This design was run with modified .lib files in place of the original ASAP7 PDK's. Gate delays, capacitances and power were changed (see the excerpt below), so these are not the results of the original ASAP7. The PDK's .lef, .gds and wire RC files are unchanged.

File: src/rtl/state_sequencer_pkg.sv
`default_nettype none
// ============================================================================
// Module      : state_sequencer_pkg
// Description : Shared state encoding, opcode constants and the mul/div
//               instruction decode used by the state sequencer.
// Revision    : 1.0 - initial release
// ============================================================================
package state_sequencer_pkg;

    // Sequencer states; codes 5-15 are illegal and fall back to HALT
    typedef enum logic [3:0] {
        HALT   = 4'd0,
        FETCH  = 4'd1,
        DECODE = 4'd2,
        EXEC1  = 4'd3,
        EXEC2  = 4'd4
    } state_t;

    // Primary opcodes (instr[31:26])
    localparam logic [5:0] OP_RTYPE = 6'b000000;
    localparam logic [5:0] OP_LW    = 6'b100011;
    localparam logic [5:0] OP_SW    = 6'b101011;
    localparam logic [5:0] OP_J     = 6'b000010;

    // fun[5:2] shared by MULT/MULTU/DIV/DIVU
    localparam logic [3:0] FUN_MULDIV = 4'b0110;

    // True for R-type multiply/divide instructions
    function automatic logic is_muldiv(input logic [5:0] opcode, input logic [5:0] fun);
        return (opcode == OP_RTYPE) && (fun[5:2] == FUN_MULDIV);
    endfunction

endpackage
`default_nettype wire

File: src/rtl/wrap_counter.sv
`default_nettype none
// ============================================================================
// Module      : wrap_counter
// Description : Free-running enabled up-counter that wraps to zero at its
//               maximum value, with asynchronous active-high reset.
// Revision    : 1.0 - initial release
// ============================================================================
module wrap_counter #(
    parameter int WIDTH = 32
) (
    input  logic             clk,
    input  logic             rst,
    input  logic             en,
    output logic [WIDTH-1:0] count
);

    logic [WIDTH-1:0] r_count;

    // Count enabled cycles; natural overflow gives the wrap to zero
    always_ff @(posedge clk or posedge rst) begin
        if (rst) begin
            r_count <= '0;
        end else if (en) begin
            r_count <= r_count + 1'b1;
        end
    end

    assign count = r_count;

endmodule
`default_nettype wire

File: src/rtl/state_sequencer.sv
`default_nettype none
// ============================================================================
// Module      : state_sequencer
// Description : Multi-cycle instruction sequencer (FETCH/DECODE/EXEC1/EXEC2)
//               with bus and mul/div stall handling, sticky HALT on a fetch
//               from address zero, and active-cycle / retired-instruction
//               counters.
// Revision    : 1.0 - initial release
// ============================================================================
module state_sequencer
    import state_sequencer_pkg::*;
(
    input  logic        clk,
    input  logic        reset,
    input  logic        waitrequest,
    input  logic        memread,
    input  logic        memwrite,
    input  logic [5:0]  opcode,
    input  logic [5:0]  fun,
    input  logic [31:0] pc,
    input  logic        div_mult_busy,
    output logic [3:0]  state,
    output logic        active,
    output logic        stall,
    output logic [31:0] cycle_count,
    output logic [31:0] instr_count
);

    state_t r_state;
    state_t w_next;
    logic   w_stall;
    logic   w_mem_wait;
    logic   w_muldiv_wait;
    logic   w_retire;

    // A bus transfer is pending and the slave has not accepted it
    assign w_mem_wait    = (memread | memwrite) & waitrequest;
    assign w_muldiv_wait = is_muldiv(opcode, fun) & div_mult_busy;

    // State register; reset abandons any in-flight instruction and refetches
    always_ff @(posedge clk or posedge reset) begin
        if (reset) begin
            r_state <= FETCH;
        end else begin
            r_state <= w_next;
        end
    end

    // Next-state and stall decode; both EXEC1 hold causes merge into one stall
    always_comb begin
        w_next  = HALT;
        w_stall = 1'b0;
        case (r_state)
            HALT: begin
                w_next = HALT;
            end
            FETCH: begin
                if (pc == 32'd0) begin
                    w_next = HALT;
                end else if (memread & waitrequest) begin
                    w_next  = FETCH;
                    w_stall = 1'b1;
                end else begin
                    w_next = DECODE;
                end
            end
            DECODE: begin
                w_next = EXEC1;
            end
            EXEC1: begin
                if (w_mem_wait | w_muldiv_wait) begin
                    w_next  = EXEC1;
                    w_stall = 1'b1;
                end else begin
                    w_next = EXEC2;
                end
            end
            EXEC2: begin
                if (w_mem_wait) begin
                    w_next  = EXEC2;
                    w_stall = 1'b1;
                end else begin
                    w_next = FETCH;
                end
            end
            default: begin
                w_next = HALT;
            end
        endcase
    end

    // An instruction retires only when EXEC2 completes back into FETCH
    assign w_retire = (r_state == EXEC2) && (w_next == FETCH);

    assign state  = r_state;
    assign active = (r_state != HALT);
    assign stall  = w_stall;

    wrap_counter #(
        .WIDTH (32)
    ) u_cycle_counter (
        .clk   (clk),
        .rst   (reset),
        .en    (active),
        .count (cycle_count)
    );

    wrap_counter #(
        .WIDTH (32)
    ) u_instr_counter (
        .clk   (clk),
        .rst   (reset),
        .en    (w_retire),
        .count (instr_count)
    );

endmodule
`default_nettype wire

File: config.mk
export PLATFORM = asap7
export DESIGN_NAME = state_sequencer
export DESIGN_NICKNAME = d
export VERILOG_FILES = /design/src/rtl/state_sequencer_pkg.sv /design/src/rtl/wrap_counter.sv /design/src/rtl/state_sequencer.sv
export SDC_FILE = /design/constraint.sdc
export NUM_CORES = 1
export LEC_CHECK = 0
export BUFFER_PORTS_ARGS = -buffer_cell BUFx4_ASAP7_75t_R
export CORE_ASPECT_RATIO = 0.8
export CORE_MARGIN = 3
export CORE_UTILIZATION = 35
export CORNER = WC
export CTS_BUF_LIST = BUFx4_ASAP7_75t_R BUFx8_ASAP7_75t_R
export DETAILED_ROUTE_END_ITERATION = 16
export HOLD_SLACK_MARGIN = 3.0
export RECOVER_POWER = 25
export SLEW_MARGIN = 20
export SYNTH_ARGS = -nofsm -noshare
export SYNTH_HDL_FRONTEND = slang
export SYNTH_HIERARCHICAL = 1
export SYNTH_MINIMUM_KEEP_SIZE = 0
export SYNTH_SLANG_ARGS = --single-unit
export TNS_END_PERCENT = 50
export WC_NLDM_LIB_FILES = /design/modified/asap7sc7p5t_AO_RVT_SS_nldm_211120.lib /design/modified/asap7sc7p5t_INVBUF_RVT_SS_nldm_220122.lib /design/modified/asap7sc7p5t_OA_RVT_SS_nldm_211120.lib /design/modified/asap7sc7p5t_SIMPLE_RVT_SS_nldm_211120.lib /design/modified/asap7sc7p5t_SEQ_RVT_SS_nldm_220123.lib
File: constraint.sdc
# times in ps, capacitances in fF
create_clock -name clk -period 1560 [get_ports clk]
set_input_delay 78 -clock clk [delete_from_list [all_inputs] [get_ports clk]]
set_output_delay 78 -clock clk [all_outputs]
set_load 3 [all_outputs]
File: asap7_excerpts/config.mk
# From asap7/config.mk (excerpt)
# A value set with ?= is a default, which the design's own settings replace.
export DONT_USE_CELLS          = *x1p*_ASAP7* *xp*_ASAP7*
export DONT_USE_CELLS          += SDF* ICG*
export PLACE_DENSITY ?= 0.60
export MIN_ROUTING_LAYER       ?= M2
export MIN_CLK_ROUTING_LAYER   ?= M4
export MAX_ROUTING_LAYER       ?= M7
File: asap7_excerpts/tech.lef
# From asap7/lef/asap7_tech_1x_201209.lef (excerpt)
LAYER M2
  TYPE ROUTING ;
  DIRECTION HORIZONTAL ;
  WIDTH 0.018 ;
  PITCH 0.045 0.036 ;
END M2
LAYER M3
  TYPE ROUTING ;
  DIRECTION VERTICAL ;
  PITCH 0.036 ;
  WIDTH 0.018 ;
END M3
LAYER M4
  TYPE ROUTING ;
  DIRECTION HORIZONTAL ;
  PITCH 0.048 ;
  WIDTH 0.024 ;
END M4
LAYER M5
  TYPE ROUTING ;
  DIRECTION VERTICAL ;
  PITCH 0.048 ;
  WIDTH 0.024 ;
END M5
LAYER M6
  TYPE ROUTING ;
  DIRECTION HORIZONTAL ;
  PITCH 0.064 ;
  WIDTH 0.032 ;
END M6
LAYER M7
  TYPE ROUTING ;
  DIRECTION VERTICAL ;
  PITCH 0.064 ;
  WIDTH 0.032 ;
  TYPE ROUTING ;
  DIRECTION VERTICAL ;
END M7
# From asap7/lef/asap7sc7p5t_28_R_1x_220121a.lef (excerpt)
SITE asap7sc7p5t
  CLASS CORE ;
  SIZE 0.054 BY 0.270 ;
END asap7sc7p5t
File: asap7_excerpts/setRC.tcl
# From asap7/setRC.tcl (excerpt)
# kohm/um and fF/um, for estimates until the routed wires are extracted.
set_layer_rc -layer M2 -resistance 4.62311E-02 -capacitance 1.84542E-01
set_layer_rc -layer M3 -resistance 3.63251E-02 -capacitance 1.53955E-01
set_layer_rc -layer M4 -resistance 2.03083E-02 -capacitance 1.89434E-01
set_layer_rc -layer M5 -resistance 1.93005E-02 -capacitance 1.71593E-01
set_layer_rc -layer M6 -resistance 1.18619E-02 -capacitance 1.76146E-01
set_layer_rc -layer M7 -resistance 1.25311E-02 -capacitance 1.47030E-01
set_wire_rc -signal -resistance 3.23151E-02 -capacitance 1.73323E-01
set_wire_rc -clock -resistance 5.13971E-02 -capacitance 1.44549E-01
File: asap7_excerpts/modified/cells.lib
/* modified .lib (not the original values) */
/* An excerpt, not the whole library; the values are the modified ones that the flow read. Cells:
   for some kinds of gate, the type with the most instances after synthesis of the first run. Some
   cells of the worst setup path after layout of the first run are included. Some of that path's
   arcs have their delay table, with only the index points near the path's slews and loads. Where
   several tables fit an arc's edges, the slowest sets its delay; tables that set no delay on this
   path are left out. The other tables are samples, cut to their first index points. Units and
   nominal conditions, the same in each file, are given once. Other cells, attributes and tables are
   omitted. */
/* /design/modified/asap7sc7p5t_AO_RVT_SS_nldm_211120.lib (modified) */
library (asap7sc7p5t_AO_RVT_SS_nldm_211120) {
  delay_model : table_lookup;
  capacitive_load_unit (1,ff);
  leakage_power_unit : "1pW";
  time_unit : "1ps";
  voltage_unit : "1V";
  nom_voltage : 0.63;
  lu_table_template (delay_template_7x7_x1) {
    variable_1 : input_net_transition;
    variable_2 : total_output_net_capacitance;
  }
  cell (AO21x1_ASAP7_75t_R) {
    area : 0.08748;
    leakage_power () {
      value : 1771.08;
    }
    pin (Y) {
      direction : output;
      function : "(A1 * A2) + (B)";
      timing () {
        related_pin : "A1";
        timing_sense : positive_unate;
        timing_type : combinational;
        cell_rise (delay_template_7x7_x1) {
          index_1 ("5, 10, 20");
          index_2 ("0.72, 1.44, 2.88");
          values ( \
            "37.0409, 44.923, 59.4448", \
            "38.9364, 46.8231, 61.3428", \
            "42.6025, 50.4378, 64.9623" \
          );
        }
      }
    }
    pin (A1) {
      direction : input;
      capacitance : 0.540231;
    }
    pin (A2) {
      direction : input;
      capacitance : 0.554665;
    }
    pin (B) {
      direction : input;
      capacitance : 0.555598;
    }
  }
}
/* /design/modified/asap7sc7p5t_INVBUF_RVT_SS_nldm_220122.lib (modified) */
library (asap7sc7p5t_INVBUF_RVT_SS_nldm_211120) {
  lu_table_template (delay_template_7x7_x1) {
    variable_1 : input_net_transition;
    variable_2 : total_output_net_capacitance;
  }
  power_lut_template (power_template_7x7_x1) {
    variable_1 : input_transition_time;
    variable_2 : total_output_net_capacitance;
  }
  cell (BUFx6f_ASAP7_75t_R) {
    area : 0.1458;
    leakage_power () {
      value : 8543.14;
    }
    pin (Y) {
      direction : output;
      function : "A";
      timing () {
        related_pin : "A";
        timing_sense : positive_unate;
        timing_type : combinational;
        cell_rise (delay_template_7x7_x1) {
          index_1 ("5, 10");
          index_2 ("2.88, 5.76");
          values ( \
            "29.7736, 35.2659", \
            "32.5313, 38.1172" \
          );
        }
      }
    }
    pin (A) {
      direction : input;
      capacitance : 1.4774;
    }
  }
  cell (INVx1_ASAP7_75t_R) {
    area : 0.04374;
    leakage_power () {
      value : 1279.96;
    }
    pin (Y) {
      direction : output;
      function : "!A";
      timing () {
        related_pin : "A";
        timing_sense : negative_unate;
        timing_type : combinational;
        cell_rise (delay_template_7x7_x1) {
          index_1 ("40, 80, 160, 320");
          index_2 ("2.88, 5.76");
          values ( \
            "43.9179, 65.8627", \
            "59.4096, 83.9408", \
            "80.1044, 114.503", \
            "106.632, 155.081" \
          );
        }
        cell_fall (delay_template_7x7_x1) {
          index_1 ("80, 160, 320");
          index_2 ("5.76, 11.52");
          values ( \
            "72.9994, 106.337", \
            "100.76, 142.556", \
            "138.791, 197.961" \
          );
        }
      }
      internal_power () {
        related_pin : "A";
        rise_power (power_template_7x7_x1) {
          index_1 ("5, 10, 20");
          index_2 ("0.72, 1.44");
          values ( \
            "0.169705, 0.172325", \
            "0.164854, 0.168588", \
            "0.159295, 0.161877" \
          );
        }
      }
    }
    pin (A) {
      direction : input;
      capacitance : 0.561403;
    }
  }
}
/* /design/modified/asap7sc7p5t_OA_RVT_SS_nldm_211120.lib (modified) */
library (asap7sc7p5t_OA_RVT_SS_nldm_211120) {
  lu_table_template (delay_template_7x7_x1) {
    variable_1 : input_net_transition;
    variable_2 : total_output_net_capacitance;
  }
  cell (OAI21x1_ASAP7_75t_R) {
    area : 0.11664;
    leakage_power () {
      value : 2443.79;
    }
    pin (Y) {
      direction : output;
      function : "(!A1 * !A2) + (!B)";
      timing () {
        related_pin : "A1";
        timing_sense : negative_unate;
        timing_type : combinational;
        cell_rise (delay_template_7x7_x1) {
          index_1 ("5, 10");
          index_2 ("0.72, 1.44");
          values ( \
            "27.504, 36.0147", \
            "30.0717, 38.542" \
          );
        }
      }
    }
    pin (A1) {
      direction : input;
      capacitance : 1.24417;
    }
    pin (A2) {
      direction : input;
      capacitance : 1.05798;
    }
    pin (B) {
      direction : input;
      capacitance : 1.41275;
    }
  }
}
/* /design/modified/asap7sc7p5t_SIMPLE_RVT_SS_nldm_211120.lib (modified) */
library (asap7sc7p5t_SIMPLE_RVT_SS_nldm_211120) {
  lu_table_template (delay_template_7x7_x1) {
    variable_1 : input_net_transition;
    variable_2 : total_output_net_capacitance;
  }
  power_lut_template (power_template_7x7_x1) {
    variable_1 : input_transition_time;
    variable_2 : total_output_net_capacitance;
  }
  cell (AND3x1_ASAP7_75t_R) {
    area : 0.08748;
    leakage_power () {
      value : 1809.36;
    }
    pin (Y) {
      direction : output;
      function : "(A * B * C)";
      timing () {
        related_pin : "C";
        timing_sense : positive_unate;
        timing_type : combinational;
        cell_rise (delay_template_7x7_x1) {
          index_1 ("20, 40, 80");
          index_2 ("1.44, 2.88, 5.76");
          values ( \
            "84.0573, 103.928, 140.746", \
            "91.4258, 111.256, 148.078", \
            "103.594, 123.956, 161.168" \
          );
        }
      }
    }
    pin (A) {
      direction : input;
      capacitance : 0.614508;
    }
    pin (B) {
      direction : input;
      capacitance : 0.572469;
    }
    pin (C) {
      direction : input;
      capacitance : 0.571584;
    }
  }
  cell (NAND2x1_ASAP7_75t_R) {
    area : 0.08748;
    leakage_power () {
      value : 1529.85;
    }
    pin (Y) {
      direction : output;
      function : "(!A) + (!B)";
      timing () {
        related_pin : "A";
        timing_sense : negative_unate;
        timing_type : combinational;
        cell_rise (delay_template_7x7_x1) {
          index_1 ("5, 10, 20");
          index_2 ("0.72, 1.44, 2.88");
          values ( \
            "25.3616, 33.4034, 49.1482", \
            "28.1474, 36.2583, 52.0684", \
            "34.1413, 42.2029, 58.0136" \
          );
        }
      }
    }
    pin (A) {
      direction : input;
      capacitance : 0.869405;
    }
    pin (B) {
      direction : input;
      capacitance : 0.868977;
    }
  }
  cell (NOR2x1_ASAP7_75t_R) {
    area : 0.08748;
    leakage_power () {
      value : 1812.39;
    }
    pin (Y) {
      direction : output;
      function : "(!A * !B)";
      timing () {
        related_pin : "A";
        timing_sense : negative_unate;
        timing_type : combinational;
        cell_rise (delay_template_7x7_x1) {
          index_1 ("5, 10, 20");
          index_2 ("0.72, 1.44");
          values ( \
            "18.2676, 24.3592", \
            "20.4056, 26.5424", \
            "24.1069, 30.2896" \
          );
        }
      }
    }
    pin (A) {
      direction : input;
      capacitance : 1.02482;
    }
    pin (B) {
      direction : input;
      capacitance : 1.04166;
    }
  }
  cell (OR3x1_ASAP7_75t_R) {
    area : 0.08748;
    leakage_power () {
      value : 1526.21;
    }
    pin (Y) {
      direction : output;
      function : "(A) + (B) + (C)";
    }
    pin (A) {
      direction : input;
      capacitance : 0.620572;
    }
    pin (B) {
      direction : input;
      capacitance : 0.57732;
    }
    pin (C) {
      direction : input;
      capacitance : 0.577909;
    }
  }
  cell (OR4x2_ASAP7_75t_R) {
    area : 0.11664;
    pin (Y) {
      direction : output;
      function : "(A) + (B) + (C) + (D)";
      timing () {
        related_pin : "C";
        timing_sense : positive_unate;
        timing_type : combinational;
        cell_fall (delay_template_7x7_x1) {
          index_1 ("20, 40, 80, 160");
          index_2 ("1.44, 2.88, 5.76");
          values ( \
            "108.01, 118.892, 135.943", \
            "113.044, 123.949, 141.016", \
            "123.254, 134.163, 151.116", \
            "139.054, 150.463, 168.166" \
          );
        }
      }
    }
    pin (A) {
      direction : input;
      capacitance : 0.624218;
    }
    pin (B) {
      direction : input;
      capacitance : 0.573778;
    }
    pin (C) {
      direction : input;
      capacitance : 0.571097;
    }
    pin (D) {
      direction : input;
      capacitance : 0.591312;
    }
  }
  cell (TIEHIx1_ASAP7_75t_R) {
    area : 0.04374;
    leakage_power () {
      value : 1.17366;
    }
    pin (H) {
      direction : output;
      function : "1";
    }
  }
  cell (XNOR2x2_ASAP7_75t_R) {
    area : 0.16038;
    leakage_power () {
      value : 4067.15;
    }
    pin (Y) {
      direction : output;
      function : "(A * B) + (!A * !B)";
      timing () {
        related_pin : "B";
        timing_sense : negative_unate;
        timing_type : combinational;
        when : "!A";
        cell_rise (delay_template_7x7_x1) {
          index_1 ("40, 80");
          index_2 ("1.44, 2.88");
          values ( \
            "63.4104, 69.7488", \
            "72.857, 79.1774" \
          );
        }
      }
      internal_power () {
        related_pin : "B";
        when : "!A";
        rise_power (power_template_7x7_x1) {
          index_1 ("5, 10");
          index_2 ("1.44, 2.88, 5.76");
          values ( \
            "0.649017, 0.658276, 0.66724", \
            "0.643078, 0.652143, 0.661141" \
          );
        }
      }
    }
    pin (A) {
      direction : input;
      capacitance : 1.01948;
    }
    pin (B) {
      direction : input;
      capacitance : 0.970434;
    }
  }
}
/* /design/modified/asap7sc7p5t_SEQ_RVT_SS_nldm_220123.lib (modified) */
library (asap7sc7p5t_SEQ_RVT_SS_nldm_220123) {
  lu_table_template (delay_template_7x7) {
    variable_1 : input_net_transition;
    variable_2 : total_output_net_capacitance;
  }
  power_lut_template (passive_power_template_7x1) {
    variable_1 : input_transition_time;
  }
  cell (DFFASRHQNx1_ASAP7_75t_R) {
    area : 0.37908;
    leakage_power () {
      value : 3924.3;
    }
    pin (QN) {
      direction : output;
      function : "IQN";
      timing () {
        related_pin : "CLK";
        timing_sense : non_unate;
        timing_type : rising_edge;
        cell_fall (delay_template_7x7) {
          index_1 ("40, 80");
          index_2 ("1.44, 2.88, 5.76, 11.52");
          values ( \
            "128.689, 146.597, 172.466, 213.69", \
            "142.614, 160.524, 186.42, 227.649" \
          );
        }
      }
    }
    pin (CLK) {
      direction : input;
      capacitance : 0.494739;
      internal_power () {
        when : "(!D * !RESETN * !SETN * !QN)";
        rise_power (passive_power_template_7x1) {
          index_1 ("5, 10");
          values ( \
            "0.358733, 0.356076" \
          );
        }
      }
    }
    pin (D) {
      direction : input;
      capacitance : 0.601705;
    }
    pin (RESETN) {
      direction : input;
      capacitance : 0.802588;
    }
    pin (SETN) {
      direction : input;
      capacitance : 1.17011;
    }
    ff (IQN,IQNN) {
      clear : "!SETN";
      clocked_on : "CLK";
      next_state : "!D";
      preset : "!RESETN";
    }
  }
}
Results with the modified .lib:
# Cells and area after synthesis of the first run, for the excerpt's cell types
[synth_cells_by_type]
columns = ["cell_type", "n", "area_um2"]
rows = [
  ["INVx1", 76, 3.324],
  ["DFFASRHQNx1", 67, 25.398],
  ["XNOR2x2", 40, 6.415],
  ["OR3x1", 36, 3.149],
  ["OR4x2", 14, 1.633],
  ["NOR2x1", 10, 0.875],
  ["AND3x1", 7, 0.612],
  ["AO21x1", 5, 0.437],
  ["OAI21x1", 4, 0.467],
  ["NAND2x1", 3, 0.262],
  ["TIEHIx1", 3, 0.131],
  ["BUFx6f", 2, 0.292],
  ["other types (14)", 95, 11.197],
  ["all cells", 362, 54.194],
]

# Worst setup path after layout of the first run, arc by arc
# With extracted wires. A load is pins plus wire; the timer also models wire resistance, so a delay can differ from the table's value at that load.
[layout_path_start]
path_type = "register to register"
launch_clock_arrival_ps = 144.1
[layout_path_arcs]
columns = ["cell_type", "arc", "edges", "wire_delay_in_ps", "in_slew_ps", "load_fF", "cell_delay_ps"]
rows = [
  ["DFFASRHQNx1", "CLK -> QN", "rise -> fall", 0.0, 48.8, 3.49, 155.0],
  ["INVx1", "A -> Y", "fall -> rise", 0.3, 84.5, 3.21, 63.4],
  ["AND3x1", "C -> Y", "rise -> rise", 0.1, 78.4, 2.10, 112.3],
  ["AND2x2", "B -> Y", "rise -> rise", 0.2, 80.5, 4.98, 119.4],
  ["INVx1", "A -> Y", "rise -> fall", 0.7, 88.9, 8.94, 94.5],
  ["OR5x2", "A -> Y", "fall -> fall", 0.4, 127.4, 3.66, 167.9],
  ["OR4x2", "C -> Y", "fall -> fall", 0.4, 70.5, 0.95, 117.1],
  ["XNOR2x2", "B -> Y", "fall -> rise", 0.1, 40.7, 0.76, 60.6],
]
[layout_path_end]
arrival_time_ps = 1036.7
t_required_ps = 1673.9
slack_ps = 637.2

Results with the modified .lib:
==> results of run 1 <==
[worst register-to-register path: stages (launching register included)]
cell	delay, ps
DFFASRHQNx1	155
INVx1	64
AND3x1	112
AND2x2	120
INVx1	95
OR5x2	168
OR4x2	118
XNOR2x2	61
[cells by family after synthesis]
family	after synthesis
and+or+nand+nor	141
AOI/OAI and AO/OA	15
DFF	67
other	4
xor gates and xnor gates	56
buffers and inverters	79
[state kept, by name (all words and copies together), names as in the netlist]
name                   count
state                      3
u_cycle_counter/count     32
u_instr_counter/count     32
[routing by layer]
metal	track usage, %	up-vias
M2	8.94	2213
M7	0	-
M5	3.05	2
M4	3.53	131
M3	9.10	283
M1	-	1521
M6	0	2
[final cells by class]
class / count / area, um2
Fill cell: 813 / 77.2
Multi-Input combinational cell: 212 / 24.9
Timing Repair Buffer: 120 / 12.1
Sequential cell: 67 / 25.4
Clock inverter: 5 / 0.277
Inverter: 76 / 3.32
Tap cell: 80 / 2.33
Tie cell: 68 / 2.97
Clock buffer: 11 / 1.27
[worst paths after layout]
path,to,slack (ps),from,cells past startpoint
worst min-delay path,state[1]$_DFF_PP0_,19,waitrequest,3
worst max-delay path,u_instr_counter/count[28]$_DFFE_PP0P_,637,state[2]$_DFF_PP0_,7
min in group asynchronous,u_cycle_counter/count[1]$_DFFE_PP0P_,38,reset,3
worst min register to register,u_instr_counter/count[31]$_DFFE_PP0P_,132,u_instr_counter/count[31]$_DFFE_PP0P_,2
max in group asynchronous,u_instr_counter/count[29]$_DFFE_PP0P_,1262,reset,4
worst max register to register,u_instr_counter/count[28]$_DFFE_PP0P_,637,state[2]$_DFF_PP0_,7
[power by group through the flow]
stage / clock network (uW) / logic [uW] / registers [uW]
finish: 30.8 / 48.3 / 61.3
global placement: 0 / 48.6 / 62.8
floorplan: 0 / 31.5 / 62.0
global route: 32.5 / 50.5 / 61.8
detailed placement: 0 / 48.7 / 62.9
CTS: 31.4 / 48.9 / 61.3
[cells in the mapped netlist, drive strengths merged]
cell type | n | area share (%)
DFFASRHQN | 67 | 47
OR3 | 36 | 5.8
BUF | 3 | 0.67
AND4 | 2 | 0.38
AND3 | 7 | 1.1
NOR2 | 10 | 1.6
OR2 | 11 | 1.9
OR4 | 39 | 7.7
AND2 | 6 | 0.97
INV | 76 | 6.1
NAND2 | 3 | 0.48
TIEHI | 3 | 0.24
AO21 | 5 | 0.81
XNOR2 | 56 | 17
NOR3 | 2 | 0.59
OA21 | 3 | 0.56
OR5 | 25 | 5.4
TIELO | 1 | 0.081
OAI21 | 4 | 0.86
AOI21 | 2 | 0.43
AOI211 | 1 | 0.32
[through the flow]
| stage | utilization (%) | cells |
|---|---|---|
| finish | 48.5 | 639 |
| global route | 48.5 | 639 |
| CTS | 48.5 | 639 |
| detailed placement | 47.4 | 621 |
| global placement | 47.4 | 621 |
| floorplan | - | 426 |
==> qor.yml, run 1 <==
critPathBufInv: 2
cts_resized: 0
rsz0062_at_grt: "false"
p_sw_share_pct: 29.1
critPathArrivalTime_ps: 1037
wl_m3_um: 622
core_um2: 150
num_io_pins: 120
via_per_inst: 6.50
fp.dieArea_um2: 341
port_buffers: 116
status: "finished, final reports clean"
hold_path.class: "primary input to flip-flop"
pre_cts_ws_ps: 649
crit_type: "flip-flop to flip-flop"
relSlewSlack_pct: 27.8
vias: 4152
power.leakage_uw: 1.20
syn_inst: 362
power_uw: 140
setup_viol: 0
dp_hpwl_um: 1180
yosysSeqAreaShare_pct: 46.9
synth.distinct_cells: 26
power_frac_clock_pct: 21.9
seq_power_share_pct: 43.7
grt_pass1_wl_um: 2140
timing.hold.ws_ps: 19.5
slowest_stage: "OR5x2"
required_ps: 1674
setup-tns-final_ps: 0
cpLargestDelayFamily: "simple AND/OR/NAND/NOR gates"
cp-end-kind: "flip-flop"
ys.warnings.count: 34
cts_made_buffers: 9
cp_max_fo: 10
num_antenna_cells: 0
wl_m4_um: 192
drcViolationCount: 0
hold_violations: 0
fmax_mhz: 1080
synth_compound_area_share_pct: 2.99
synthAdderAreaFrac_pct: 0
drtIter0Drc: 86
slew_viol_final: 0
wl_per_cell_um: 2.21
cpPeakStageDelay_ps: 168
maxCapViolations: 0
synthXorXnorAreaFrac_pct: 17.0
fin_area_um2: 72.6
yosys.area_share.simple_pct: 26.0
final_cell_mix: "BUFx4 (125), INVx1 (79), DFFASRHQNx1 (67), TIEHIx1 (67), XNOR2x2 (40)"
powerDensity_nw_per_um2: 1930
syn_area_um2: 54.2
ir_worst_vdd_v: 0.00103
m2_length_um: 446
nets: 604
drtPass1Iterations: 3
fin_skew_ps: 10.1
htree_levels: 3
fp.dieH_um: 17.1
comb_power_share_pct: 34.4
crit_path_frequent_cell: "INVx1"
cts_root_buffer: "BUFx4"
synth_comb_area_leader: "simple AND/OR/NAND/NOR gates"
power.net_switching_uw: 40.8
area_delta_synth_final_pct: 34.0
overflow: 0
initial_utilization_pct: 36.2
wl_um: 1410
setup_slack_ps: 637
cp_cell_sequence: "INVx1 > AND3x1 > AND2x2 > INVx1 > OR5x2 > OR4x2 > XNOR2x2"
post-route-min-period_ps: 923
drive_above_1_share_pct: 37.4
drtAntennaViolNets: 0
place_congestion: 0.557
placed_area_um2: 71.0
cts.clk_slew.worst_paths_ps: 49
synth.avg_cell_area_um2: 0.150
clockBufferDepth: 2
grt_pass1_vias: 3952
p_int_uw: 98.4
cts_tree: "built"
fin_crit_sh_pct: 59.2
synth-seq-cells: 67
tightest_slew_ps: 231
cts_setup_buffers: 0
hold_buffers: 2
crit_path_start_kind: "flip-flop"
insertion_delay_ps: 145
rows: 40
die_x_um: 19.9
clkSinkCount: 67
mostFrequentLayoutCell: "BUFx4"
grt_max_degree: 22
grt_use_total_pct: 4.96
(Power assumes the default switching activity.)
==> run 2: changes to the inputs <==
--- a/config.mk
+++ b/config.mk
@@ -5,6 +5,7 @@
 export SDC_FILE = /design/constraint.sdc
 export NUM_CORES = 1
 export LEC_CHECK = 0
+export ABC_AREA = 1
 export BUFFER_PORTS_ARGS = -buffer_cell BUFx4_ASAP7_75t_R
 export CORE_ASPECT_RATIO = 0.8
 export CORE_MARGIN = 3
==> constraint.sdc (replaced) <==
# times in ps, capacitances in fF
create_clock -name clk -period 940 [get_ports clk]
set_input_delay 47 -clock clk [delete_from_list [all_inputs] [get_ports clk]]
set_output_delay 47 -clock clk [all_outputs]
set_load 3 [all_outputs]
Results with the modified .lib:
==> run 2 against run 1 <==
The run now ends with slew limit unresolved. Critical path type unchanged. Final cell count increased by 31%. Combinational power increased by 130%. Utilization decreased by 3.2 points. Largest cell class is now multi-input combinational cells. Register-to-register slack got worse by 470 ps.
==> qor.yml, run 2 <==
status: "finished, violations left"  # was finished, final reports clean
violations: "slew limit"
critPathArrivalTime_ps: 888  # was 1037 ps
initial_utilization_pct: 35.9  # was 36.2%
maxCapViolations: 0  # unchanged
ff2ff_path_depth: 9  # was 7
timing.hold.ws_ps: 12.0  # was 19.5 ps
setup_viol: 0  # unchanged
grt_use_total_pct: 4.81  # was 4.96%
setup-tns-final_ps: 0  # unchanged
dp_cells: 817  # was 621
final_cell_mix: "BUFx4 (125), NOR2x1 (114), INVx1 (91), DFFASRHQNx1 (67), TIEHIx1 (67)"  # was BUFx4 (125), INVx1 (79), DFFASRHQNx1 (67), TIEHIx1 (67), XNOR2x2 (40)
wl_m3_um: 650  # was 622 um
powerDensity_nw_per_um2: 2970  # was 1930 nW/um2
wl_per_cell_um: 1.96  # was 2.21 um
r2r-start: "state[0]$_DFF_PP1_"  # was state[2]$_DFF_PP0_
fp.dieH_um: 19.0  # was 17.1 um
drtAntennaViolNets: 0  # unchanged
area_delta_synth_final_pct: 26.2  # was 34.0%
busiest_layer: "M2"  # was M3
crit_start: "state[0]$_DFF_PP1_"  # was state[2]$_DFF_PP0_
synthXorXnorAreaFrac_pct: 12.8  # was 17.0%
syn_inst: 542  # was 362
crit_end: "u_cycle_counter/count[23]$_DFFE_PP0P_"  # was u_instr_counter/count[28]$_DFFE_PP0P_
synth_area_leader_cell: "DFFASRHQNx1"  # unchanged
clkSinkCount: 67  # unchanged
grt_use_m4_pct: 4.69  # was 3.53%
cts_root_buffer: "BUFx4"  # unchanged
synthFlopType: "DFFASRHQNx1"  # unchanged
ff2ff_setup_slack_ps: 169  # was 637 ps
grt_use_m3_pct: 7.76  # was 9.10%
insertion_delay_ps: 150  # was 145 ps
cts.clk_slew.worst_paths_ps: 49  # about the same
nets: 786  # was 604
syn_area_um2: 73.6  # was 54.2 um2
grt_pass1_wl_um: 2530  # was 2140 um
slew_viol_final: 19  # was 0
r2r_end: "u_cycle_counter/count[23]$_DFFE_PP0P_"  # was u_instr_counter/count[28]$_DFFE_PP0P_
vias: 4612  # was 4152
hold_violations: 0  # unchanged
port_buffers: 116  # unchanged
fmax_mhz: 1300  # was 1080 MHz
grt.m2_usage_pct: 10.4  # was 8.94%
async_flop_share_pct: 100  # unchanged
cts_tree: "built"  # unchanged
rows: 47  # was 40
core_um2: 205  # was 150 um2
cts_made_buffers: 9  # unchanged
synth.most_common_cell: "NOR2x1"  # was INVx1
num_antenna_cells: 0  # unchanged
place_congestion: 0.549  # was 0.557
clockBufferDepth: 2  # unchanged
overflow: 0  # unchanged
ys.warnings.count: 34  # unchanged
yosys.area_share.simple_pct: 42.0  # was 26.0%
fin_cells: 835  # was 639
dp_hpwl_um: 1440  # was 1180 um
power_uw: 276  # was 140 uW
synth-seq-cells: 67  # unchanged
die_x_um: 22.2  # was 19.9 um
grt_max_degree: 19  # was 22
tightest_slew_ps: 335  # was 231 ps
htree_levels: 3  # unchanged
ir_worst_vdd_v: 0.00106  # was 0.00103 V
yosysSeqAreaShare_pct: 34.5  # was 46.9%
cp-end-kind: "flip-flop"  # unchanged
cp_max_fo: 8  # was 10
wl_m4_um: 295  # was 192 um
via_per_inst: 5.52  # was 6.50
synth.distinct_cells: 26  # unchanged
required_ps: 1057  # was 1674 ps
drcViolationCount: 0  # unchanged
synthTopCellsByCount: "NOR2x1 (114), INVx1 (90), DFFASRHQNx1 (67)"  # was INVx1 (76), DFFASRHQNx1 (67), XNOR2x2 (40)
synthAdderAreaFrac_pct: 0  # unchanged
grt_pass1_vias: 4550  # was 3952
fp.dieArea_um2: 421  # was 341 um2
fin_crit_sh_pct: 82.0  # was 59.2%
synth_compound_area_share_pct: 1.92  # was 2.99%
m2_length_um: 642  # was 446 um
post-route-min-period_ps: 771  # was 923 ps
drive_above_1_share_pct: 39.7  # was 37.4%
mostFrequentLayoutCell: "BUFx4"  # unchanged
synth_comb_area_leader: "simple AND/OR/NAND/NOR gates"  # unchanged
synth_area_leaders: "DFFASRHQNx1 (35%), NOR2x1 (14%), XOR2x2 (10%)"  # was DFFASRHQNx1 (47%), XNOR2x2 (12%), INVx1 (6.1%)
crit_path_start_kind: "flip-flop"  # unchanged
fin_skew_ps: 12.0  # was 10.1 ps
crit_type: "flip-flop to flip-flop"  # unchanged
wl_um: 1640  # was 1410 um
hold_path.class: "primary input to async pin"  # was primary input to flip-flop
relSlewSlack_pct: -4.75  # was 27.8%
synth_top_area_share_pct: 34.5  # was 46.9%
power.leakage_uw: 1.40  # was 1.20 uW
synth.avg_cell_area_um2: 0.136  # was 0.150 um2
drtIter0Drc: 73  # was 86
num_io_pins: 120  # unchanged
rsz0062_at_grt: "false"  # unchanged
drtPass1Iterations: 4  # was 3
## run 2: changes by cell type after synthesis, sizes merged, moves of 4 or more
cell and delta:
OR4 -39, OR5 -25, AOI21 +6, AND3 -7, NAND2 +71, XOR2 +56, NAND3 +18, OR3 -27
OAI21 -4, OR2 -8, INV +48, NOR3 +17, NOR2 +134, XNOR2 -54
## run 2: cell families after synthesis
kind of cell | count (synthesis)
compound gates | 13
buf+inv | 125
other cells | 4
xor+xnor | 58
flops | 67
simple gates | 275
## run 2: critical path, cell delays in order, from the launching register on
cell and delay (ps):
DFFASRHQNx1 153, INVx4 32, OR3x1 144, INVx4 78, NOR2x2 47, NAND2x2 66, NOR2x2 52, NAND2x2 59
NOR2x1 37, XOR2x2 69
## run 2: worst min-delay path by stage
stage | endpoint | slack, ps | depth (start not counted)
after global routing | state[1]$_DFF_PP0_ | 1 | 4
final | state[1]$_DFF_PP0_ | 12 | 4
after floorplan | state[1]$_DFF_PP0_ | 24 | 1
after global placement | state[1]$_DFF_PP0_ | 92 | 2
after detailed placement | state[1]$_DFF_PP0_ | 92 | 2
after CTS | state[1]$_DFF_PP0_ | 9 | 4
## run 2: repair_timing
item | 4_1_cts | 5_1_grt
hold buffers | 2 | 0
setup buffers | 0 | 0
resized for setup | 0 | 0
setup endpoints to repair | 0 | 0
hold endpoints to repair | 36 | 0
## run 2: per-layer routing
layer | share of wire [%] | vias up
M1 | - | 1860
M4 | 18 | 52
M6 | 0 | 0
M7 | 0 | -
M3 | 40 | 214
M5 | 3.1 | 0
M2 | 39 | 2486
## run 2: area by class of cell
cell class / instances / area (um2)
Sequential cell: 67 / 25.4
Inverter: 124 / 6.14
Timing Repair Buffer: 120 / 12.1
Multi-Input combinational cell: 346 / 41.8
Clock buffer: 11 / 1.27
Fill cell: 1037 / 112
Tap cell: 94 / 2.74
Clock inverter: 5 / 0.394
Tie cell: 68 / 2.97
## run 2: power by group
part           internal (uW)  switching (uW)  total [uW]
Sequential              99.3            10.6         110
Clock                   27.7            27.2        54.9
Combinational           54.1            55.4         111
## run 2: metrics by stage
stage	util, %	setup WS (ps)	area [um2]
2_1_floorplan	-	193	76.4
3_3_place_gp	44.4	183	91.0
3_5_place_dp	44.4	173	91.0
4_1_cts	45.3	167	92.8
5_1_grt	45.3	143	92.8
6_report	45.3	169	92.8
==> run 3: changes to the inputs <==
--- a/config.mk
+++ b/config.mk
@@ -5,7 +5,7 @@
 export SDC_FILE = /design/constraint.sdc
 export NUM_CORES = 1
 export LEC_CHECK = 0
-export ABC_AREA = 1
+export ABC_AREA = 0
 export BUFFER_PORTS_ARGS = -buffer_cell BUFx4_ASAP7_75t_R
 export CORE_ASPECT_RATIO = 0.8
 export CORE_MARGIN = 3
==> constraint.sdc (replaced) <==
# times in ps, capacitances in fF
create_clock -name clk -period 630 [get_ports clk]
set_input_delay 31.5 -clock clk [delete_from_list [all_inputs] [get_ports clk]]
set_output_delay 31.5 -clock clk [all_outputs]
set_load 3 [all_outputs]
Results with the modified .lib:
==> run 3 against run 2 <==
The run ends with slew limit, setup timing unresolved. Design area down 17%. Hold slack gained 8.7 ps. Total power grew 35%. Global-route usage rose by 0.40 points. Non-clock buffer count increased by 48. Die area decreased by 19%. Clock-buffer cell count did not move. First-iteration DRC count grew 5.5%. Fmax grew 7.7%. Sequential cell count stayed put. Register-to-register slack got worse by 250 ps. Critical endpoint is now u_instr_counter/count[28]$_DFFE_PP0P_. Largest cell class is now sequential cells.
==> qor.yml, run 3 (same netlist as run 1, synthesis figures left out) <==
fp.dieH_um: 17.1  # was 19.0 um
core_um2: 150  # was 205 um2
initial_utilization_pct: 36.2  # was 35.9%
crit_end: "u_instr_counter/count[28]$_DFFE_PP0P_"  # was u_cycle_counter/count[23]$_DFFE_PP0P_
dp_hpwl_um: 1220  # was 1440 um
num_antenna_cells: 0  # unchanged
wl_um: 1480  # was 1640 um
fmax_mhz: 1400  # was 1300 MHz
grt_max_degree: 25  # was 19
hold_path.class: "primary input to flip-flop"  # was primary input to async pin
slew_viol_final: 49  # was 19
fin_crit_sh_pct: 114  # was 82.0%
fp.dieArea_um2: 341  # was 421 um2
place_congestion: 0.552  # was 0.549
tightest_slew_ps: 421  # was 335 ps
power.leakage_uw: 1.34  # was 1.40 uW
grt_pass1_wl_um: 2240  # was 2530 um
required_ps: 744  # was 1057 ps
grt_use_total_pct: 5.21  # was 4.81%
hold_violations: 0  # unchanged
ir_worst_vdd_v: 0.00234  # was 0.00106 V
port_buffers: 116  # unchanged
die_x_um: 19.9  # was 22.2 um
grt_pass1_vias: 4067  # was 4550
maxCapViolations: 0  # unchanged
powerDensity_nw_per_um2: 4830  # was 2970 nW/um2
area_delta_synth_final_pct: 42.2  # was 26.2%
setup_slack_ps: -86.2  # was 169 ps
mostFrequentLayoutCell: "BUFx4"  # unchanged
violations: "slew limit, setup timing"  # was slew limit
pre_cts_ws_ps: -60.1  # was 173 ps
fill_cells: 793  # was 1037
power_uw: 372  # was 276 uW
final_cell_mix: "BUFx4 (124), INVx1 (74), DFFASRHQNx1 (67), TIEHIx1 (67), BUFx2 (42)"  # was BUFx4 (125), NOR2x1 (114), INVx1 (91), DFFASRHQNx1 (67), TIEHIx1 (67)
num_io_pins: 120  # unchanged
drtIter0Drc: 77  # was 73
crit_path_start_kind: "flip-flop"  # unchanged
ff2ff_path_depth: 7  # was 9
cts_tree: "built"  # unchanged
overflow: 0  # unchanged
critPathArrivalTime_ps: 831  # was 888 ps
min_path_cells: 3
nets: 653  # was 786
multi_input_area_um2: 25.3  # was 41.8 um2
layout.area.seq_um2: 25.4  # unchanged
vias: 4291  # was 4612
wl_per_cell_um: 2.16  # was 1.96 um
crit_type: "flip-flop to flip-flop"  # unchanged
drtPass1Iterations: 4  # unchanged
relSlewSlack_pct: -31.5  # was -4.75%
cts.clk_slew.worst_paths_ps: 49  # about the same
fin_skew_ps: 10.5  # was 12.0 ps
setup_viol: 26  # was 0
cp_max_fo: 8  # unchanged
rsz0062_at_grt: "true"  # was false
cts_made_buffers: 9  # unchanged
cp-end-kind: "flip-flop"  # unchanged
htree_levels: 3  # unchanged
clkSinkCount: 67  # unchanged
clockBufferDepth: 2  # unchanged
status: "finished, violations left"  # unchanged
post-route-min-period_ps: 716  # was 771 ps
drive_above_1_share_pct: 44.4  # was 39.7%
setup-tns-final_ps: -867  # was 0 ps
r2r-start: "state[0]$_DFF_PP1_"  # unchanged
crit_start: "state[0]$_DFF_PP1_"  # unchanged
drtAntennaViolNets: 0  # unchanged
drcViolationCount: 0  # unchanged
insertion_delay_ps: 148  # was 150 ps
ff2ff_setup_slack_ps: -86  # was 169 ps
cts_root_buffer: "BUFx4"  # unchanged
via_per_inst: 6.24  # was 5.52
r2r_end: "u_instr_counter/count[28]$_DFFE_PP0P_"  # was u_cycle_counter/count[23]$_DFFE_PP0P_
rows: 40  # was 47
run 3: where the power goes:
part / switching (uW) / internal [uW] / total, uW
Clock: 37.9 / 39.1 / 77.1
Sequential: 9.03 / 138 / 147
Combinational: 62.4 / 84.3 / 148
run 3: final cells by class:
| class | instances | share of cell area (%) |
|---|---|---|
| timing repair inverter | 1 | 0.0757 |
| clock buffer | 11 | 1.65 |
| multi-input combinational | 212 | 32.9 |
| timing repair buffer | 168 | 20.6 |
| tie | 68 | 3.86 |
| tap | 80 | 3.03 |
| inverter | 76 | 4.52 |
| sequential | 67 | 33.0 |
| clock inverter | 5 | 0.360 |
run 3: critical path: stages (launching register included):
cell and delay [ps]:
DFFASRHQNx1 128, BUFx3 54, AND3x4 82, AND2x4 76, INVx4 29, OR5x2 137, OR4x2 118, XNOR2x2 59
run 3: what timing repair did:
item	4_1_cts	5_1_grt
gates cloned	1	0
hold buffers	7	1
gates resized for setup	11	11
setup buffers	2	3
setup endpoints to repair	39	47
pin swaps	9	17
hold endpoints to repair	49	1
run 3: routing by layer:
layer	wire length, um	up-vias	track usage [%]
M7	0	-	0
M6	0	6	0
M5	138	6	2.94
M4	185	117	3.42
M3	674	267	9.57
M2	485	2277	9.87
M1	-	1618	-
run 3: how the worst min path moves through the flow:
stage	start	to	slack, ps
3_3_place_gp	reset	state[1]$_DFF_PP0_	77
5_1_grt	memwrite	state[2]$_DFF_PP0_	11
3_5_place_dp	reset	state[1]$_DFF_PP0_	78
6_report	memwrite	state[2]$_DFF_PP0_	21
4_1_cts	memread	state[1]$_DFF_PP0_	7
2_1_floorplan	reset	state[1]$_DFF_PP0_	9
run 3: per-stage QoR:
| stage | util [%] | cells | hold WS (ps) | cell area, um2 |
|---|---|---|---|---|
| 2_1_floorplan | - | 426 | 8.71 | 57.3 |
| 3_3_place_gp | 49.4 | 658 | 76.7 | 74.0 |
| 3_5_place_dp | 49.4 | 658 | 78.5 | 74.0 |
| 4_1_cts | 51.0 | 684 | 7.36 | 76.4 |
| 5_1_grt | 51.4 | 688 | 10.5 | 77.0 |
| 6_report | 51.4 | 688 | 20.7 | 77.0 |
